--- src/rtl/if_fetch_unit.sv ---
// rtl/if_fetch_unit.sv - instruction fetch unit: PC, IR and IM read sequencing FSM
// Optional feature macro: IF_FETCH_ALIGN_CHECK_EN (reject misaligned redirects, raise align_err)
module if_fetch_unit #(
  parameter logic [31:0] RESET_PC = 32'h0000_0000,
  parameter int          RD_LAT   = 1
) (
  input  logic        clk,
  input  logic        rst_n,
  input  logic        start,
  input  logic        pc_we,
  input  logic [31:0] pc_next,
  output logic [31:0] im_addr,
  output logic        im_r,
  output logic        im_w,
  output logic [31:0] im_wd,
  input  logic [31:0] im_rd,
  output logic [31:0] ir,
  output logic [31:0] pc,
  output logic [31:0] pc_plus4,
  output logic        ir_valid,
  output logic        busy,
  output logic        align_err
);

  typedef enum logic [1:0] {
    S_IDLE = 2'd0,
    S_REQ  = 2'd1,
    S_WAIT = 2'd2,
    S_CAPT = 2'd3
  } state_t;

  // WAIT is only entered when RD_LAT > 1, so clamp the load value for RD_LAT == 1
  localparam int         CNT_INIT_I = (RD_LAT > 1) ? (RD_LAT - 2) : 0;
  localparam logic [1:0] CNT_INIT   = 2'(CNT_INIT_I);

  state_t      r_state;
  state_t      w_state_nxt;
  logic [31:0] r_pc;
  logic [31:0] r_ir;
  logic        r_ir_valid;
  logic        r_pending;
  logic [1:0]  r_cnt;
  logic        w_pending_nxt;
  logic [1:0]  w_cnt_nxt;
  logic        w_im_r;
  logic        w_capture;
  logic        w_redir;
  logic [31:0] w_redir_pc;
  logic [31:0] w_pc_plus4;

  assign w_pc_plus4 = r_pc + 32'd4;

`ifdef IF_FETCH_ALIGN_CHECK_EN
  logic w_misalign;
  logic r_align_err;

  // A misaligned redirect is dropped entirely; it neither moves the PC nor aborts a fetch
  assign w_misalign = pc_we & (pc_next[1:0] != 2'b00);
  assign w_redir    = pc_we & ~w_misalign;
  assign w_redir_pc = pc_next;

  // Sticky alignment error, cleared only by reset
  always_ff @(posedge clk) begin
    if (!rst_n) begin
      r_align_err <= 1'b0;
    end else if (w_misalign) begin
      r_align_err <= 1'b1;
    end
  end

  assign align_err = r_align_err;
`else
  // Without checking, the low address bits are simply cleared on load
  assign w_redir    = pc_we;
  assign w_redir_pc = pc_next & 32'hFFFF_FFFC;
  assign align_err  = 1'b0;
`endif

  // Next-state, IM read enable, wait counter and pending-start decode
  always_comb begin
    w_state_nxt   = r_state;
    w_pending_nxt = r_pending;
    w_cnt_nxt     = r_cnt;
    w_im_r        = 1'b0;
    w_capture     = 1'b0;
    case (r_state)
      S_IDLE: begin
        if (w_redir) begin
          // redirect wins this cycle; a coincident start fetches from the new PC next cycle
          w_pending_nxt = r_pending | start;
        end else if (start || r_pending) begin
          w_state_nxt   = S_REQ;
          w_pending_nxt = 1'b0;
        end
      end
      S_REQ: begin
        w_im_r = 1'b1;
        if (w_redir) begin
          w_state_nxt = S_IDLE;
        end else if (RD_LAT == 1) begin
          w_state_nxt = S_CAPT;
        end else begin
          w_state_nxt = S_WAIT;
          w_cnt_nxt   = CNT_INIT;
        end
      end
      S_WAIT: begin
        w_im_r = 1'b1;
        if (w_redir) begin
          w_state_nxt = S_IDLE;
        end else if (r_cnt == 2'd0) begin
          w_state_nxt = S_CAPT;
        end else begin
          w_cnt_nxt = r_cnt - 2'd1;
        end
      end
      S_CAPT: begin
        w_im_r      = 1'b1;
        w_state_nxt = S_IDLE;
        w_capture   = ~w_redir;
      end
      default: begin
        w_state_nxt = S_IDLE;
      end
    endcase
  end

  // State, PC, IR and valid-pulse registers; a redirect overrides the pc+4 increment
  always_ff @(posedge clk) begin
    if (!rst_n) begin
      r_state    <= S_IDLE;
      r_pc       <= RESET_PC;
      r_ir       <= 32'd0;
      r_ir_valid <= 1'b0;
      r_pending  <= 1'b0;
      r_cnt      <= 2'd0;
    end else begin
      r_state    <= w_state_nxt;
      r_pending  <= w_pending_nxt;
      r_cnt      <= w_cnt_nxt;
      r_ir_valid <= w_capture;
      if (w_capture) begin
        r_ir <= im_rd;
      end
      if (w_redir) begin
        r_pc <= w_redir_pc;
      end else if (w_capture) begin
        r_pc <= w_pc_plus4;
      end
    end
  end

  assign im_addr  = r_pc;
  assign im_r     = w_im_r;
  assign im_w     = 1'b0;
  assign im_wd    = 32'd0;
  assign ir       = r_ir;
  assign pc       = r_pc;
  assign pc_plus4 = w_pc_plus4;
  assign ir_valid = r_ir_valid;
  assign busy     = (r_state != S_IDLE);

endmodule
--- config.mk ---
export PLATFORM = ihp-sg13g2
export DESIGN_NAME = if_fetch_unit
export DESIGN_NICKNAME = d
export VERILOG_FILES = /design/src/rtl/if_fetch_unit.sv
export SDC_FILE = /design/constraint.sdc
export NUM_CORES = 1
export LEC_CHECK = 0
export BUFFER_PORTS_ARGS = -buffer_cell sg13g2_buf_2
export CORE_MARGIN = 22
export CORE_UTILIZATION = 30
export DETAILED_ROUTE_END_ITERATION = 8
export PLACE_DENSITY = 0.64
export REMOVE_ABC_BUFFERS = 1
export SYNTH_ARGS = -nofsm -noshare
export SYNTH_HDL_FRONTEND = slang
export SYNTH_SLANG_ARGS = --single-unit
--- constraint.sdc ---
create_clock -name clk -period 1.6 [get_ports clk]
set_input_delay 0.16 -clock clk [delete_from_list [all_inputs] [get_ports clk]]
set_output_delay 0.16 -clock clk [all_outputs]
set_load 0.01 [all_outputs]
==> metrics, run 1 <==
failing checks max-fanout violations, negative setup slack; Final Util 42.6%; crit path DAT 1.48 ns; fin nets 960; DIE AREA 44200 um^2; max-cap violations 0; vias in the first global route 4887; Final Max Slew Viols 0; RSZ-0062 raised after global routing true; clock-pin slew on the worst setup and hold paths 0.03 ns; Cells after Synth 596; CP Class flip-flop to output pin; slew margin rel. 85.3%; io pins 233; register bit count reported by yosys 68; Sink Count 68; initial drt markers 198; Pwr Density 439 nW/um^2; latest clock arrival within the worst-skew pair 0.30 ns; drt total wl 24000 um; Tmin final 1.64 ns; CTS tree done; Yosys top cell area share 40.2%; Tapcells 0; crit path capture type output pin; leakage 1010 nW; Worst setup SP type flip-flop; Routed wire per std cell 26.6 um; Post-Place Setup Slack 0.109 ns; Area Growth Syn to Fin 38.9%; Worst path slowest cell or4_1; Worst Path Buf+Inv 4; Worst Setup Slack, final -0.0406 ns; Clock Tree Root buf_8; Design Area, Final 11500 um^2; status complete, but fails checks; Std-Cell Rows 43; syn avg cell area 13.9 um^2; Final ANT Viol Nets 0; max-fanout violation count 1; fin crit share 103%; YS warnings 1; Cell variety after synth 30; Top FF cell, synth dfrbpq_1; Min-Delay Path Class input port to flip-flop; Fillers 1785; n_diodes 0; TritonRoute pass-1 iters 4; Via density 5.16; Die Span Y 210 um; initial antenna violation count 0; IO buf count 190; initial core utilization 30.7%; share of post-route cells with drive strength above 1 28.3%; crit path cell chain nand4_1 -> buf_2 -> or4_1 -> buf_4 -> buf_8 -> nor3_2 -> xor2_1 -> buf_2; most frequent cells after synthesis buf_1, dfrbpq_1, nand2_1; Post-DP HPWL 19800 um; Crit Path Max Fanout 7; FMAX 610 MHz; dpl cell area 10300 um^2; Sequential cell area 3350 um^2; total track usage 7.29%; Design Power 5.05 mW; gr ovfl total 0; slowest stage delay, CP 0.23 ns; Setup Skew 0.00345 ns; top cells by area, synth dfrbpq_1, buf_1, a21oi_1, o21ai_1, nand2_1; count leader, synth buf_1; die width 210 um; final hold vios 0; Seq/Total Area, Yosys 40.2%; most common cell type on the critical path buf_2; area occupied by multi-input gates 3850 um^2; Required @ worst endpoint 1.44 ns; Final Setup Violations 1; Worst Setup SP im_addr[9]; CTS buffer count 17; pin count of the biggest net entering global routing 17; H-tree depth 4; Final Wtd Congestion 0.572; Worst-Margin Slew 0.369 ns; first-pass GRT wire length 35600 um; critical path's top delay family simple AND/OR/NAND/NOR gates; Cell Area, Synth 8280 um^2; number of remaining DRC errors 0; total number of vias 4656; Max clock buf depth 2; worst reg2reg startpoint im_addr[9]; area leader, netlist dfrbpq_1; Peak supply drop 17.8 mV; min-delay src im_rd[29]; total core area 27000 um^2
-- stage by stage --
stage	hold slack (ns)	TNS, ns	cells
2_1_floorplan	0.246	-18.50	568
3_3_place_gp	0.271	0	844
3_5_place_dp	0.280	0	844
4_1_cts	0.0116	-0.0109	884
5_1_grt	0.0115	-1.09	902
6_report	0.0339	-0.0406	902
-- worst register-to-register path: cells and delay by family, from the launching register on --
kind / cells / stage delay (ns)
buf+inv: 5 / 0.66
simple gates: 3 / 0.32
flops: 1 / 0.19
compound gates: 1 / 0.13
-- logic make-up after synthesis --
family	Yosys count	share of synthesized area, %
xor+xnor	37	6.48
compound gates	116	13.0
simple gates	221	25.0
buf+inv	147	14.1
mux	5	1.10
flops	68	40.2
other cells	2	0.175
-- final timing paths --
path             endpoint  slack, ns  cells after the start
max          pc_plus4[29]      -0.04                      8
min                ir[29]       0.03                      3
max reg2reg   im_addr[28]       0.18                      9
min reg2reg      r_cnt[1]       0.28                      2
-- sequential cells by signal (all words and copies together), names as in the netlist --
name,flops
ir,32
im_addr,30
r_cnt,2
r_state,2
ir_valid,1
r_pending,1
-- layer usage --
metal	vias up	GRT usage (%)	wire (um)
Metal4	6	0.0901	411
Metal1	2507	-	-
Metal2	2067	17.9	12700
Metal5	-	0	26
Metal3	76	11.8	10900
-- cell usage in the layout, fill, tap and decap left out, types with 19 or more instances in the layout --
cell type and instances:
a21oi_1 57, buf_1 94, buf_2 207, dfrbpq_1 58, inv_1 25, nand2_1 58, nand3_1 28, nand4_1 22
nor2_1 19, nor3_1 22, o21ai_1 52, tiehi 68, tielo 40, xnor2_1 25
-- layout make-up --
cell class,count,area share (%)
Clock buffer,17,6.51
Inverter,13,0.615
Sequential cell,68,29.1
Multi-Input combinational cell,379,33.5
Tie cell,108,6.81
Timing Repair Buffer,305,22.9
Clock inverter,12,0.568
-- power breakdown --
part	total (mW)	switching (mW)	internal, mW
combinational	0.477	0.279	0.198
sequential	2.41	0.0403	2.37
clock	2.16	0.643	1.52
-- repair_timing --
item | CTS | global route
gates resized for setup | 17 | 24
hold buffers | 0 | 0
setup endpoints to repair | 20 | 21
setup buffers | 11 | 18
pin swaps | 6 | 11
No activity file was read; power rests on OpenSTA's default activity.
==> run 2: changes to the inputs <==
--- a/config.mk
+++ b/config.mk
@@ -9,7 +9,7 @@
 export CORE_MARGIN = 22
 export CORE_UTILIZATION = 30
 export DETAILED_ROUTE_END_ITERATION = 8
-export PLACE_DENSITY = 0.64
+export PLACE_DENSITY = 0.56
 export REMOVE_ABC_BUFFERS = 1
 export SYNTH_ARGS = -nofsm -noshare
 export SYNTH_HDL_FRONTEND = slang
==> run 2 against run 1 <==
The flow finishes with violations (max-fanout violations). Final area down 0.38%. Worst setup slack better by 0.058 ns. Cell count shrank 1.3%. Total power shrank 0.16%. Clock-buffer cell count is the same. Non-clock buffer count is 12 lower. Sequential cell count is the same. Clock power about the same. Clock skew down 0.0014 ns. Critical path type unchanged. Critical endpoint is now pc_plus4[27]. Largest cell class unchanged. Largest power group unchanged.
==> metrics, run 2 (same netlist as run 1, synthesis figures left out) <==
status complete, but fails checks; failing checks max-fanout violations; Required @ worst endpoint 1.44 ns; Tmin final 1.58 ns; Worst path slowest cell or4_1; Peak supply drop 10.8 mV; Final Wtd Congestion 0.589; CP Class flip-flop to output pin; initial antenna violation count 0; CTS tree done; max-fanout violation count 1; Via density 5.18; Routed wire per std cell 27.1 um; worst-case reg-to-reg path depth 6; fin crit share 98.9%; Worst setup SP type flip-flop; gr ovfl total 0; Min-Delay Endpoint ir[6]; Tapcells 0; initial drt markers 181; Pwr Density 440 nW/um^2; H-tree depth 4; Fillers 1746; Final ANT Viol Nets 0; min-delay src im_rd[6]; Worst Hold Path Cells 3; critical path's top delay family simple AND/OR/NAND/NOR gates; Std-Cell Rows 43; crit path capture type output pin; max-cap violations 0; Area Growth Syn to Fin 38.4%; first-pass GRT wire length 35300 um; Max clock buf depth 2; initial core utilization 30.7%; pin count of the biggest net entering global routing 17; Clock Tree Root buf_8; vias in the first global route 4849; FF-to-FF setup slack 0.24 ns; top sig layer Metal4; area occupied by multi-input gates 3860 um^2; share of post-route cells with drive strength above 1 28.1%; clock-pin slew on the worst setup and hold paths 0.03 ns; total track usage 7.21%; slowest stage delay, CP 0.28 ns; slew margin rel. 85.8%; Sequential cell area 3350 um^2; Sink Count 68; total core area 27000 um^2; Worst Path Buf+Inv 3; DR WL Metal4 127 um; commonest non-fill, non-tap cell in the layout buf_2; Post-DP HPWL 19700 um; leakage 1030 nW; Post-Place Setup Slack 0.107 ns; Crit Path Max Fanout 8; Worst Setup Slack, final 0.0170 ns; Die Span Y 210 um; io pins 233; IO buf count 190; worst reg2reg startpoint im_addr[3]; WL Metal2 12200 um; CTS buffer count 17; final hold vios 0; number of remaining DRC errors 0; Final Util 42.5%; fin nets 948; RSZ-0062 raised after global routing true; Design Power 5.04 mW; latest clock arrival within the worst-skew pair 0.29 ns; crit path DAT 1.42 ns; n_diodes 0; setup total negative slack 0 ns; drt total wl 24100 um; Critical R2R Capture im_addr[14]; FMAX 632 MHz; Final Setup Violations 0; most frequent cells in the layout buf_2, buf_1, tiehi; hold_ws 0.0371 ns; Metal3 routed WL 11800 um; max reg flops 32; Setup Skew 0.00201 ns; total number of vias 4610; Worst-Margin Slew 0.356 ns; Min-Delay Path Class input port to flip-flop; crit path cell chain nand4_1 -> buf_4 -> or4_1 -> buf_8 -> nor3_2 -> xor2_1 -> buf_2; die width 210 um; TritonRoute pass-1 iters 4; Final Max Slew Viols 0; DIE AREA 44200 um^2
[run 2: changes by cell type in the layout (fill, tap and decap cells not counted), sizes merged]
cell  previous run  this run
buf            322       310
[run 2: per-layer routing]
layer,up-vias,GRT usage [%]
Metal1,2486,-
Metal5,-,0
Metal4,0,0
Metal3,33,12.7
Metal2,2091,16.5
[run 2: report_power, final]
part	switching, mW	internal, mW
clock	0.636	1.52
sequential	0.0387	2.37
combinational	0.281	0.197
total	0.956	4.08
[run 2: through the flow]
step / area (um^2) / cells
final: 11500 / 890
after global routing: 11500 / 890
after CTS: 11200 / 875
after detailed placement: 10300 / 841
after global placement: 10300 / 841
after floorplan: 7960 / 568
[run 2: worst max-delay path by stage]
| stage | from | to | slack, ns | cells past startpoint |
|---|---|---|---|---|
| final | im_addr[10] | pc_plus4[27] | 0.02 | 7 |
| after global placement | im_addr[12] | im_addr[28] | 0.11 | 6 |
| after global routing | im_addr[10] | pc_plus4[27] | -0.11 | 7 |
| after detailed placement | im_addr[12] | im_addr[28] | 0.11 | 6 |
| after CTS | im_addr[2] | pc_plus4[27] | -0.02 | 7 |
| after floorplan | r_state[1] | ir[0] | -0.51 | 4 |
[run 2: worst min-delay path, stage by stage]
cell and delay, ns:
buf_2 0.06, nand2_1 0.03, a21oi_1 0.05
[run 2: final cells by class]
type | count | area share, %
multi-input combinational | 379 | 33.6
sequential | 68 | 29.2
timing repair buffer | 293 | 22.6
tie | 108 | 6.84
clock buffer | 17 | 6.54
inverter | 13 | 0.617
clock inverter | 12 | 0.570
[run 2: repair_timing]
action | in CTS | in global routing
endpoints found under the setup margin | 18 | 18
setup buffers | 5 | 16
pin swaps | 4 | 20
gates resized for setup | 13 | 25
hold buffers | 0 | 0
